===== config.mk =====
export PLATFORM = asap7
export DESIGN_NAME = slow_rom_fetch_ctrl
export DESIGN_NICKNAME = d
export VERILOG_FILES = /design/src/rtl/slow_rom_pkg.sv /design/src/rtl/slow_rom_fetch_ctrl_rr_arb2.sv /design/src/rtl/slow_rom_fetch_ctrl.sv
export SDC_FILE = /design/constraint.sdc
export NUM_CORES = 1
export LEC_CHECK = 0
export BUFFER_PORTS_ARGS = -buffer_cell BUFx2_ASAP7_75t_R
export CORE_UTILIZATION = 40
export CORNER = BC
export CTS_CLUSTER_DIAMETER = 50
export DETAILED_ROUTE_END_ITERATION = 10
export PLACE_DENSITY_LB_ADDON = 0.25
export SETUP_SLACK_MARGIN = 5.0
export SYNTH_ARGS = -nofsm -noshare
export SYNTH_HDL_FRONTEND = slang
export SYNTH_SLANG_ARGS = --single-unit

===== constraint.sdc =====
# times in ps, capacitances in fF
create_clock -name clk -period 220 [get_ports clk]
set_input_delay 0 -clock clk [delete_from_list [all_inputs] [get_ports clk]]
set_output_delay 0 -clock clk [all_outputs]
set_load 5 [all_outputs]

===== src/rtl/slow_rom_pkg.sv =====
// ============================================================================
// Module   : slow_rom_pkg
// Brief    : Shared types for the slow program-memory fetch controller.
// Revision : 1.0 - initial release
// ============================================================================
`default_nettype none

package slow_rom_pkg;

  typedef enum logic [1:0] {
    IDLE   = 2'd0,
    SETTLE = 2'd1,
    RESP   = 2'd2
  } state_e;

  typedef enum logic {
    GNT_CPU = 1'b0,
    GNT_DBG = 1'b1
  } gnt_e;

  localparam int MIN_WAIT = 1;

endpackage

`default_nettype wire


===== src/rtl/slow_rom_fetch_ctrl_rr_arb2.sv =====
// ============================================================================
// Module   : rr_arb2
// Brief    : Two-way round-robin arbiter with request mask; only last_grant
//            is registered.
// Revision : 1.0 - initial release
// ============================================================================
`default_nettype none

module rr_arb2
  import slow_rom_pkg::*;
(
  input  logic       clk,
  input  logic       sync_reset_n,
  input  logic [1:0] req,         // bit 0 = CPU, bit 1 = debug
  input  logic [1:0] mask,        // set bits remove a requester from contention
  input  logic       update,      // the controller is taking the grant this cycle
  output logic [1:0] grant,
  output gnt_e       last_grant
);

  logic [1:0] w_req;
  gnt_e       r_last_grant;

  always_comb begin
    w_req = req & ~mask;
    grant = 2'b00;
    case (w_req)
      2'b01:   grant = 2'b01;
      2'b10:   grant = 2'b10;
      2'b11:   grant = (r_last_grant == GNT_DBG) ? 2'b01 : 2'b10;
      default: grant = 2'b00;
    endcase
  end

  // Reset to DBG so the CPU wins the first tie.
  always_ff @(posedge clk) begin
    if (!sync_reset_n) begin
      r_last_grant <= GNT_DBG;
    end else if (update && (grant != 2'b00)) begin
      r_last_grant <= grant[0] ? GNT_CPU : GNT_DBG;
    end
  end

  assign last_grant = r_last_grant;

endmodule

`default_nettype wire


===== src/rtl/slow_rom_fetch_ctrl.sv =====
// ============================================================================
// Module   : slow_rom_fetch_ctrl
// Brief    : Sequences CPU / debug reads through a slow multi-cycle ROM path.
// Revision : 1.0 - initial release
// ============================================================================
`default_nettype none

module slow_rom_fetch_ctrl
  import slow_rom_pkg::*;
#(
  parameter int ADDR_W      = 8,
  parameter int DATA_W      = 8,
  parameter int WAIT_CYCLES = 3
) (
  input  logic              clk,
  input  logic              sync_reset_n,
  input  logic              cpu_req,
  input  logic [ADDR_W-1:0] cpu_addr,
  output logic              cpu_valid,
  output logic [DATA_W-1:0] cpu_data,
  input  logic              dbg_req,
  input  logic [ADDR_W-1:0] dbg_addr,
  output logic              dbg_valid,
  output logic [DATA_W-1:0] dbg_data,
  output logic [ADDR_W-1:0] rom_addr,
  input  logic [DATA_W-1:0] rom_data,
  output logic              busy
);

  // An illegal zero wait is clamped to the shortest settle.
  localparam int c_wait = (WAIT_CYCLES < MIN_WAIT) ? MIN_WAIT : WAIT_CYCLES;
  localparam int CNT_W  = $clog2(c_wait + 1);
  localparam logic [CNT_W-1:0] c_cnt_load = CNT_W'(c_wait - 1);

  state_e            r_state,     w_state_n;
  logic [CNT_W-1:0]  r_cnt,       w_cnt_n;
  logic [ADDR_W-1:0] r_rom_addr,  w_rom_addr_n;
  logic [DATA_W-1:0] r_cpu_data,  w_cpu_data_n;
  logic [DATA_W-1:0] r_dbg_data,  w_dbg_data_n;
  logic              r_cpu_valid, w_cpu_valid_n;
  logic              r_dbg_valid, w_dbg_valid_n;

  logic [1:0] w_grant;
  logic [1:0] w_mask;
  logic       w_update;
  gnt_e       w_last_grant;

  // last_grant always names the owner of the access in flight.
  always_comb begin
    w_mask = 2'b00;
    if (r_state == RESP) begin
      w_mask = (w_last_grant == GNT_CPU) ? 2'b01 : 2'b10;
    end
  end

  assign w_update = (r_state == IDLE) || (r_state == RESP);

  rr_arb2 u_arb (
    .clk          (clk),
    .sync_reset_n (sync_reset_n),
    .req          ({dbg_req, cpu_req}),
    .mask         (w_mask),
    .update       (w_update),
    .grant        (w_grant),
    .last_grant   (w_last_grant)
  );

  always_comb begin
    w_state_n     = r_state;
    w_cnt_n       = r_cnt;
    w_rom_addr_n  = r_rom_addr;
    w_cpu_data_n  = r_cpu_data;
    w_dbg_data_n  = r_dbg_data;
    w_cpu_valid_n = 1'b0;
    w_dbg_valid_n = 1'b0;

    case (r_state)
      IDLE: begin
        if (w_grant != 2'b00) begin
          w_rom_addr_n = w_grant[0] ? cpu_addr : dbg_addr;
          w_cnt_n      = c_cnt_load;
          w_state_n    = SETTLE;
        end
      end
      SETTLE: begin
        if (r_cnt != '0) begin
          w_cnt_n = r_cnt - CNT_W'(1);
        end else begin
          if (w_last_grant == GNT_CPU) begin
            w_cpu_data_n  = rom_data;
            w_cpu_valid_n = 1'b1;
          end else begin
            w_dbg_data_n  = rom_data;
            w_dbg_valid_n = 1'b1;
          end
          w_state_n = RESP;
        end
      end
      RESP: begin
        // Hand the path straight to the other requester to skip IDLE.
        if (w_grant != 2'b00) begin
          w_rom_addr_n = w_grant[0] ? cpu_addr : dbg_addr;
          w_cnt_n      = c_cnt_load;
          w_state_n    = SETTLE;
        end else begin
          w_state_n = IDLE;
        end
      end
      default: begin
        w_state_n = IDLE;
      end
    endcase
  end

  always_ff @(posedge clk) begin
    if (!sync_reset_n) begin
      r_state     <= IDLE;
      r_cnt       <= '0;
      r_rom_addr  <= '0;
      r_cpu_data  <= '0;
      r_dbg_data  <= '0;
      r_cpu_valid <= 1'b0;
      r_dbg_valid <= 1'b0;
    end else begin
      r_state     <= w_state_n;
      r_cnt       <= w_cnt_n;
      r_rom_addr  <= w_rom_addr_n;
      r_cpu_data  <= w_cpu_data_n;
      r_dbg_data  <= w_dbg_data_n;
      r_cpu_valid <= w_cpu_valid_n;
      r_dbg_valid <= w_dbg_valid_n;
    end
  end

  assign rom_addr  = r_rom_addr;
  assign cpu_data  = r_cpu_data;
  assign dbg_data  = r_dbg_data;
  assign cpu_valid = r_cpu_valid;
  assign dbg_valid = r_dbg_valid;
  assign busy      = (r_state != IDLE);

endmodule

`default_nettype wire

# [Yosys cells after proc, flatten, opt, wreduce, memory -nomap -nowiden]
# Index checks and enable logic that the tools add are counted.
[totals] regBits=31 out_inout_bits=27 input_bits=28 elab_cells=53
[op_classes] n_bitwise=6 reduce_logical=14 n_mux=15 add_sub_neg=1 eq_ne=9
[ops] op="two-way mux 2 bit" n=7
[ops] op="case mux 2 bit (3 select lines)" n=2
[ops] op="AND reduction 3 bit" n=3
[ops] op="two-way mux 8 bit" n=1
[ops] op="nonzero test 2 bit" n=4
[ops] op="equality test 2 bit (second input constant)" n=3
[ops] op="equality test 2 x 1 -> 1 bit (second input constant)" n=2
[ops] op="two-way mux 1 bit" n=4
[ops] op="inequality test 2 x 1 -> 1 bit (second input constant)" n=2
[ops] op="inequality test 2 bit (second input constant)" n=2
[ops] op="inverter 1 bit" n=4
[ops] op="case mux 2 bit (2 select lines)" n=1
[ops] op="AND reduction 2 bit" n=2
[ops] op="OR reduction 3 bit" n=1
[ops] op="bitwise AND 2 bit" n=1
[ops] op="logical NOT 2 bit" n=1
[ops] op="inverter 2 bit" n=1
[ops] op="OR reduction 2 bit" n=1
[ops] op="subtractor 2 x 1 -> 2 bit (second input constant)" n=1
[ops] op="logical AND 1 bit" n=1
[ops] op="logical OR 1 bit" n=1

# [Logic depth before layout (Yosys ltp)]
# Gate-level depths: netlist (run 1).
[logic_depth] word_depth=9 ltp_mapped=7 ltp_nobuf=5

# [Cells and area by module]
# A second synthesis (run 1) with hierarchy kept.
[unflattened] hier_cells=168 hier_area_um2=21.331
[by_module_without_submodules] mod="slow_rom_fetch_ctrl" area_each_um2=19.960 n_inst=1 cells_each=156 seq_area_each_um2=8.748
[by_module_without_submodules] mod="rr_arb2" area_each_um2=1.371 n_inst=1 cells_each=12 seq_area_each_um2=0.292

# [Least setup slack after synthesis (run 1)]
# No wires, ideal clock.
[synth_timing] path_kind="register -> register" start="register u_arb.r_last_grant, in the netlist u_arb.last_grant" end="register r_rom_addr[6], in the netlist rom_addr[6]" path_stages_with_launch=8 arrival_time_ps=153.3 setup_ps=15.2 synth_period_minus_slack_ps=168.4 slack_ps=51.6 path_buffers=2 required_ps=204.8 cell_sequence="DFFHQNx1 -> BUFx6f -> NOR2x1 -> AO21x1 -> AO221x1 -> BUFx3 -> NAND2x1 -> OA211x2"
[synth_between] elab_chain_len=8 word_cells_on_any_way=12 cone_classes="eq/ne (3); mux (5); bitwise (2); reduce/logical (2)"
[synth_rtl] element="from (decl)" line_no="slow_rom_fetch_ctrl_rr_arb2.sv:22" rtl="gnt_e r_last_grant;"
[synth_rtl] element="from (signal assigned)" line_no="slow_rom_fetch_ctrl_rr_arb2.sv:40" rtl="r_last_grant <= grant[0] ? GNT_CPU : GNT_DBG;"
[synth_rtl] element="two-way mux 2 bit" line_no="slow_rom_fetch_ctrl.sv:52" rtl="w_mask = (w_last_grant == GNT_CPU) ? 2'b01 : 2'b10;"
[synth_rtl] element="two-way mux 2 bit" line_no="slow_rom_fetch_ctrl.sv:51" rtl="if (r_state == RESP) begin"
[synth_rtl] element="inverter 2 bit" line_no="slow_rom_fetch_ctrl_rr_arb2.sv:25" rtl="w_req = req & ~mask;"
[synth_rtl] element="bitwise AND 2 bit" line_no="slow_rom_fetch_ctrl_rr_arb2.sv:25"
[synth_rtl] element="equality test 2 bit / equality test 2 x 1 -> 1 bit (equally long branches)" line_no="slow_rom_fetch_ctrl_rr_arb2.sv:27" rtl="case (w_req)"
[synth_rtl] element="case mux 2 bit (3 select lines) *" line_no="slow_rom_fetch_ctrl_rr_arb2.sv:27"
[synth_rtl] element="nonzero test 2 bit" line_no="slow_rom_fetch_ctrl.sv:79, slow_rom_fetch_ctrl.sv:101"
[synth_rtl] element="AND reduction 2 bit (no line)"
[synth_rtl] element="to (signal assigned)" line_no="slow_rom_fetch_ctrl.sv:127" rtl="r_rom_addr <= w_rom_addr_n;"
[synth_rtl] element="to (decl)" line_no="slow_rom_fetch_ctrl.sv:37" rtl="logic [ADDR_W-1:0] r_rom_addr, w_rom_addr_n;"
# Every way passes the cells marked *; elsewhere a longest branch is shown, timed or not.
# A chain may end at the register's enable or synchronous reset.

# [Worst setup path in the final report (run 1)]
[layout_timing] start="register u_arb.r_last_grant, in the netlist u_arb.last_grant" end="register r_rom_addr[4], in the netlist rom_addr[4]"
# Same word-level chain as after synthesis.

==> results of run 1 <==
timing repair:
item / in CTS / in global routing
hold buffers: 33 / 0
hold endpoints to repair: 26 / 0
setup endpoints to repair: 0 / 0
cell type report:
| cell class | count | area [µm²] |
|---|---|---|
| fill | 275 | 21.51 |
| multi-input combinational | 89 | 8.792 |
| clock buffer | 7 | 0.7144 |
| sequential | 31 | 9.040 |
| tap | 52 | 1.516 |
| timing repair buffer | 90 | 6.605 |
| inverter | 34 | 1.487 |
power breakdown:
group          total [W]  internal [W]  leakage, nW  switching [W]
clock           0.000143     0.0000720        0.533      0.0000709
combinational   0.000164     0.0000804         11.0      0.0000836
sequential      0.000257      0.000241         5.01      0.0000163
cell usage in the layout (no fill, tap or decap):
master and instances:
INVx1 34, AOI21x1 1, NAND2x1 30, BUFx12 1
AO21x1 12, DFFHQNx1 31, AND2x2 1, BUFx3 3
AND4x1 1, BUFx4f 1, OA21x2 1, AND3x1 10
NOR2x1 3, AOI221x1 1, XOR2x2 1, BUFx2 92
OR2x2 1, OA211x2 24, AO221x1 1, OR3x1 2
metal layers:
metal  track usage  wire [µm]
M7               0          0
M6               0          0
M5         0.02252         17
M4         0.03927         44
M3          0.1118        177
M2          0.1324        156
registers in the layout, indices dropped and copies added, names as in the netlist:
register,flops
cpu_data,8
rom_addr,8
dbg_valid,1
cpu_valid,1
r_state,2
r_cnt,2
u_arb.last_grant,1
dbg_data,8
final timing paths:
kind,start,cells after the start,endpoint,slack [ps]
hold reg to reg,r_cnt[0]$_SDFFE_PN0P_,1,r_state[1]$_SDFFE_PN0P_,48
setup reg to reg,u_arb.last_grant$_SDFFE_PN1P_,7,rom_addr[4]$_SDFFE_PN0P_,21
setup / recovery,u_arb.last_grant$_SDFFE_PN1P_,7,rom_addr[4]$_SDFFE_PN0P_,21
hold / removal,rom_data[6],4,cpu_data[6]$_SDFFE_PN0P_,6
stage by stage:
stage / setup slack [ps] / total power, W / util / hold WS (ps) / instances
2_1_floorplan: 51.56 / 0.0003803 / - / 9.394 / 164
3_3_place_gp: 32.90 / 0.0004133 / 0.5041 / 23.67 / 263
3_5_place_dp: 32.73 / 0.0004130 / 0.5041 / 23.71 / 263
4_1_cts: 25.15 / 0.0005674 / 0.5669 / 5.304 / 303
5_1_grt: 19.25 / 0.0005810 / 0.5669 / 4.122 / 303
6_report: 21.29 / 0.0005641 / 0.5669 / 6.331 / 303
critical path: stages (launching register included):
cell,delay (ps)
DFFHQNx1,57
NOR2x1,14
AO21x1,17
AO221x1,20
BUFx3,26
AO21x1,22
OA211x2,22
BUFx2,14
cell families after synthesis:
family | after synthesis | synth area share
AND/OR/NAND/NOR | 48 | 0.2072
buffers and inverters | 44 | 0.1233
AO/OA/AOI/OAI | 40 | 0.2172
flip-flops | 31 | 0.4444
XOR/XNOR | 1 | 0.007885
==> metrics.yaml, run 1 <==
die_x_um: 9.130
layout_min_cycle_time_ps: 198.7
synth_top_area_cell: "DFFHQNx1"
die_area_um2: 83.36
cp-start-kind: "flip-flop"
antenna_left: 0
drt_first_pass_iters: 3
synthCells: 164
clock_skew_ps: 3.151
clock_sinks: 31
gr-total-overflow: 0
fmax_mhz: 5033
ys_ff_latch: 31
diodes: 0
vias: 1665
critPathMaxFanout: 21
cts_tree: "done"
hold_viol: 0
io_pins: 55
fin_area_um2: 28.15
wirelength_um: 396
rows: 26
area_growth_pct: 38.42
drv_cap: 0
syn_avg_cell_area_um2: 0.1240
grt_max_degree: 28
power_density_nw_per_um2: 20040
fin_crit_sh: 0.9032
cts_setup_buffers: 0
yosys-top-cells-count: "INVx1 (34), DFFHQNx1 (31), NAND2x1 (30), OA211x2 (24), AO21x1 (12)"
placed_cell_area_um2: 25.03
arrival_ps: 235
vias_per_cell: 5.495
syn_area_um2: 20.34
grt_pass1_vias: 1570
synth.net_count: 192
initial_core_util: 0.4096
clkTransAtPathRegs_ps: 21
drc: 0
grt_use_total: 0.06221
tns_ps: 0
seq_area_frac_synth: 0.4444
synth.area.top_cells: "DFFHQNx1 (44%), OA211x2 (14%), NAND2x1 (13%)"
drv_slew: 0
drtIter0Drc: 32
end_kind: "flip-flop"
yosysMostFrequentCell: "INVx1"
gp_congestion: 0.4950
hpwl_um: 267.8
worst_pin_slew_ps: 109.4
port_buffers: 54
die_h_um: 9.130
async_reset_ff_frac: 0
clockBufferDepth: 2
synth_largest_type_area_fraction: 0.4444
worstSkewPairLatency_ps: 36
wire_per_inst_um: 1.307
vdd_drop_max_v: 0.004540
ctsResizeCount: 0
htreeDepth: 2
setup_viol: 0
slew_headroom: 0.6580
ys_types: 19
finalNetCount: 279
drive_above_1_share: 0.4980
leakage_nw: 16.52
synth_ff_type: "DFFHQNx1"
grt_first_pass_wirelength_um: 675
root_buffer: "BUFx2"
critPathKind: "flip-flop to flip-flop"
status: "completed"
hold_path.class: "input pin to flip-flop"
numCtsBuffers: 5
core_area_um2: 49.66
yosysWarningCount: 1
cp.required_ps: 257
rsz0062_at_grt: "false"
No activity file was read; power rests on OpenSTA's default activity.
==> inputs of run 2 (changes only) <==
Settings changed: CELL_PAD_IN_SITES_DETAIL_PLACEMENT from default to 0, CELL_PAD_IN_SITES_GLOBAL_PLACEMENT from default to 1, CORE_UTILIZATION 40 to 38.
==> run 2 against run 1 <==
Compared with the run above:
- utilization is 1.5 points lower
- global-route usage is 0.075 points higher
- combinational power hardly changed
- maximum frequency is 0.85% lower
- critical path type unchanged
- critical endpoint is now rom_addr[2]$_SDFFE_PN0P_
- largest power group unchanged
==> metrics.yaml, run 2 (same netlist as run 1, synthesis figures left out) <==
core_area_um2: 51.18
port_buffers: 54
rr_worst_depth: 7
die_x_um: 9.316
vdd_drop_max_v: 0.003648
min_path_cells: 4
finalNetCount: 279
cts_setup_buffers: 0
numCtsBuffers: 5
area_growth_pct: 38.78
status: "completed"
final_common_cell: "BUFx2"
arrival_ps: 237
vias_per_cell: 5.592
hpwl_um: 302.5
wirelength_um: 423
total_power_w: 0.0005735
worst_pin_slew_ps: 107.9
crit_slowest_cell: "DFFHQNx1"
vias: 1700
worstSkewPairLatency_ps: 37
rows: 26
cp.buffers_inverters: 2
clock_sinks: 31
drv_slew: 0
clock_skew_ps: 3.155
grt.m3_usage: 0.1220
antenna_left: 0
wire_per_inst_um: 1.391
grt_max_degree: 28
ctsResizeCount: 0
fill_cells: 299
fin_ws_ps: 19.59
layout_min_cycle_time_ps: 200.4
placed_cell_area_um2: 25.03
rsz0062_at_grt: "false"
end_kind: "flip-flop"
root_buffer: "BUFx2"
initial_core_util: 0.3974
critPathMaxFanout: 21
clockBufferDepth: 2
die_h_um: 9.316
fin_area_um2: 28.23
fmax_mhz: 4990
grt_pass1_vias: 1764
use_m4: 0.02907
cp.required_ps: 257
drc: 0
hold_path.class: "input pin to flip-flop"
gr-total-overflow: 0
fin_crit_sh: 0.9109
die_area_um2: 86.79
grt_use_total: 0.06296
clkTransAtPathRegs_ps: 23
mostFrequentLayoutCells: "BUFx2 (92), INVx1 (34), DFFHQNx1 (31)"
diodes: 0
drtIter0Drc: 26
critPathKind: "flip-flop to flip-flop"
leakage_nw: 16.57
hold_viol: 0
drv_cap: 0
crit_path_max_incr_delay_ps: 58
drt_first_pass_iters: 2
power_density_nw_per_um2: 20320
cts_tree: "done"
cp_common_cell: "AO21x1"
htreeDepth: 2
setup_viol: 0
cp_cell_sequence: "NOR2x1 -> AO21x1 -> AO221x1 -> BUFx3 -> AO21x1 -> OA211x2 -> BUFx2"
io_pins: 55
grtUsagem2: 0.1218
cpLargestDelayFamily: "compound AO/OA/AOI/OAI gates"
top_usage_layer: "M3"
grt_first_pass_wirelength_um: 711
cp.depth: 7
drive_above_1_share: 0.5000
dp_slack_ps: 31.71
slew_headroom: 0.6628
final_util: 0.5516
tns_ps: 0
gp_congestion: 0.5026
cp-start-kind: "flip-flop"
[run 2: changes by cell type in the layout (fill, tap and decap cells not counted), sizes merged]
cell / before / now
INV: 34 / 35
[run 2: what timing repair did]
item | 4_1_cts | 5_1_grt
setup endpoints to repair | 0 | 0
hold endpoints to repair | 26 | 0
hold buffers | 33 | 0
[run 2: power breakdown]
group	internal [W]	total (W)	switching, W
registers	0.000241	0.000257	0.0000164
clock network	0.0000744	0.000151	0.0000770
logic	0.0000805	0.000165	0.0000844
total	0.000396	0.000573	0.000178
[run 2: worst paths after layout]
| check | start | endpoint | slack [ps] |
|---|---|---|---|
| setup / recovery | u_arb.last_grant$_SDFFE_PN1P_ | rom_addr[2]$_SDFFE_PN0P_ | 20 |
| hold reg to reg | r_cnt[0]$_SDFFE_PN0P_ | r_state[1]$_SDFFE_PN0P_ | 47 |
| hold / removal | rom_data[5] | dbg_data[5]$_SDFFE_PN0P_ | 5 |
| setup reg to reg | u_arb.last_grant$_SDFFE_PN1P_ | rom_addr[2]$_SDFFE_PN0P_ | 20 |
[run 2: metrics by stage]
step           std cells  hold WS (ps)
2_1_floorplan        164         9.394
3_3_place_gp         263         23.41
3_5_place_dp         263         23.61
4_1_cts              304         4.503
5_1_grt              304         3.614
6_report             304         4.886
[run 2: per-layer routing]
layer  vias up  wire length, µm
M1         703                -
M6           0                0
M4          40               39
M7           -                0
M2         852              155
M3         105              191
M5           0               37
[run 2: worst reg2reg max path, delay by kind of cell, from the launching register on]
kind	cells	stage delay [ps]
simple gates	1	15
buf+inv	2	42
compound gates	4	86
flops	1	58
[run 2: cell type report]
cell class / instances / area, µm² / area share
multi-input cells: 89 / 8.792 / 0.3115
inverters: 34 / 1.487 / 0.05269
flip-flops and latches: 31 / 9.040 / 0.3202
well taps: 52 / 1.516 / 0.05372
repair buffers: 90 / 6.605 / 0.2340
clock buffers: 7 / 0.7144 / 0.02531
clock inverters: 1 / 0.07290 / 0.002583
==> inputs of run 3 (changes only) <==
Clock period 220 ps to 198 ps, I/O delays scaled along.
==> run 3 against run 2 <==
Compared with the run above:
- cell count increased by 0.33%
- worst setup slack got worse by 3.8 ps
- global-route usage increased by 0.12 points
- register-to-register slack got worse by 4 ps
- die area unchanged
- utilization increased by 0.28 points
- sequential share of layout area decreased by 0.16 points
- via count decreased by 2.0%
- final area increased by 0.52%
- clock-buffer cell count unchanged
- clock power increased by 11%
- combinational power increased by 12%
==> metrics.yaml, run 3 (same netlist as run 1, synthesis figures left out) <==
root_buffer: "BUFx2"
m2Wirelength_um: 156
sequentialPowerShare: 0.447
die_h_um: 9.316
rows: 26
top_layer_used: "M5"
grt_max_degree: 28
hold_viol: 0
diodes: 0
final_cells: 305
drtIter0Drc: 41
antenna_left: 0
cp.required_ps: 234
drc: 0
status: "completed"
vdd_drop_max_v: 0.003836
clock_sinks: 31
vias: 1666
slew_headroom: 0.8138
drt_first_pass_iters: 4
setup_viol: 0
leakage_nw: 16.71
rsz0062_at_grt: "false"
p_int_w: 0.0004401
cts_tree: "done"
clkTransAtPathRegs_ps: 23
gp_congestion: 0.5035
p_switching_w: 0.0001975
wire_per_inst_um: 1.380
numCtsBuffers: 5
total_power_w: 0.0006377
hold_ws_ps: 5.488
clock_skew_ps: 3.065
finalNetCount: 280
drv_slew: 0
die_area_um2: 86.79
wirelength_um: 421
dr_wl_m4_um: 31
end_kind: "flip-flop"
die_x_um: 9.316
grt_pass1_vias: 1717
tns_ps: 0
vias_per_cell: 5.462
worstSkewPairLatency_ps: 37
switching_share: 0.3097
worst_pin_slew_ps: 59.57
arrival_ps: 219
clockBufferDepth: 2
grt_use_total: 0.06413
power_density_nw_per_um2: 22470
cts_setup_buffers: 0
mostFrequentLayoutCells: "BUFx2 (92), INVx1 (34), DFFHQNx1 (31)"
share_comb_of_total_power: 0.290
initial_core_util: 0.3974
grt_first_pass_wirelength_um: 711
port_buffers: 54
drive_above_1_share: 0.5020
final_common_cell: "BUFx2"
layout_min_cycle_time_ps: 182.2
dpl.cell_count: 264
cp-start-kind: "flip-flop"
critPathKind: "flip-flop to flip-flop"
hold_path.class: "input pin to flip-flop"
io_pins: 55
clkPwrFrac: 0.264
fin_crit_sh: 0.9203
area_growth_pct: 39.50
drv_cap: 0
hpwl_um: 307.8
core_area_um2: 51.18
htreeDepth: 2
fmax_mhz: 5488
critPathMaxFanout: 21
routed-wl-m3_um: 192
gr-total-overflow: 0
run 3: what timing repair did:
action	4_1_cts	5_1_grt
hold endpoints to repair	26	0
hold buffers	33	0
resized for setup	0	0
run 3: final timing paths:
check        cells after the start  slack [ps]                          start                  endpoint
max                              7          16  u_arb.last_grant$_SDFFE_PN1P_  rom_addr[2]$_SDFFE_PN0P_
min                              4           5                    rom_data[5]  dbg_data[5]$_SDFFE_PN0P_
max reg2reg                      7          16  u_arb.last_grant$_SDFFE_PN1P_  rom_addr[2]$_SDFFE_PN0P_
min reg2reg                      1          48          r_cnt[0]$_SDFFE_PN0P_   r_state[1]$_SDFFE_PN0P_
run 3: through the flow:
step	setup WS [ps]	area, µm²	utilization
after detailed placement	24.79	25.18	0.4920
after global placement	29.05	25.18	0.4920
after floorplan	29.56	20.34	-
final	15.78	28.37	0.5544
after global routing	11.64	28.37	0.5544
after CTS	15.91	28.37	0.5544
run 3: layer usage:
| metal | track usage | up-vias |
|---|---|---|
| M4 | 0.02954 | 40 |
| M6 | 0 | 0 |
| M2 | 0.1193 | 835 |
| M7 | 0 | - |
| M1 | - | 705 |
| M5 | 0.04356 | 0 |
| M3 | 0.1241 | 86 |
run 3: cell type report:
class                   instances  area, µm²
fillers                       305      22.80
well taps                      52      1.516
clock buffers                   7     0.7144
multi-input cells              89      8.792
clock inverters                 1    0.07290
flip-flops and latches         31      9.040
inverters                      34      1.487
repair buffers                 91      6.751
run 3: critical path: stages (launching register included):
cell and delay, ps:
DFFHQNx1 52, NOR2x1 14, AO21x1 17, AO221x1 22, BUFx6f 21, AO21x1 19, OA211x2 22, BUFx2 14
run 3: power groups by stage:
| stage | Sequential (W) | Combinational (W) | Clock, W |
|---|---|---|---|
| 2_1_floorplan | 0.000292 | 0.000130 | 0 |
| 3_3_place_gp | 0.000294 | 0.000165 | 0 |
| 3_5_place_dp | 0.000294 | 0.000167 | 0 |
| 4_1_cts | 0.000285 | 0.000186 | 0.000170 |
| 5_1_grt | 0.000286 | 0.000193 | 0.000179 |
| 6_report | 0.000285 | 0.000185 | 0.000168 |
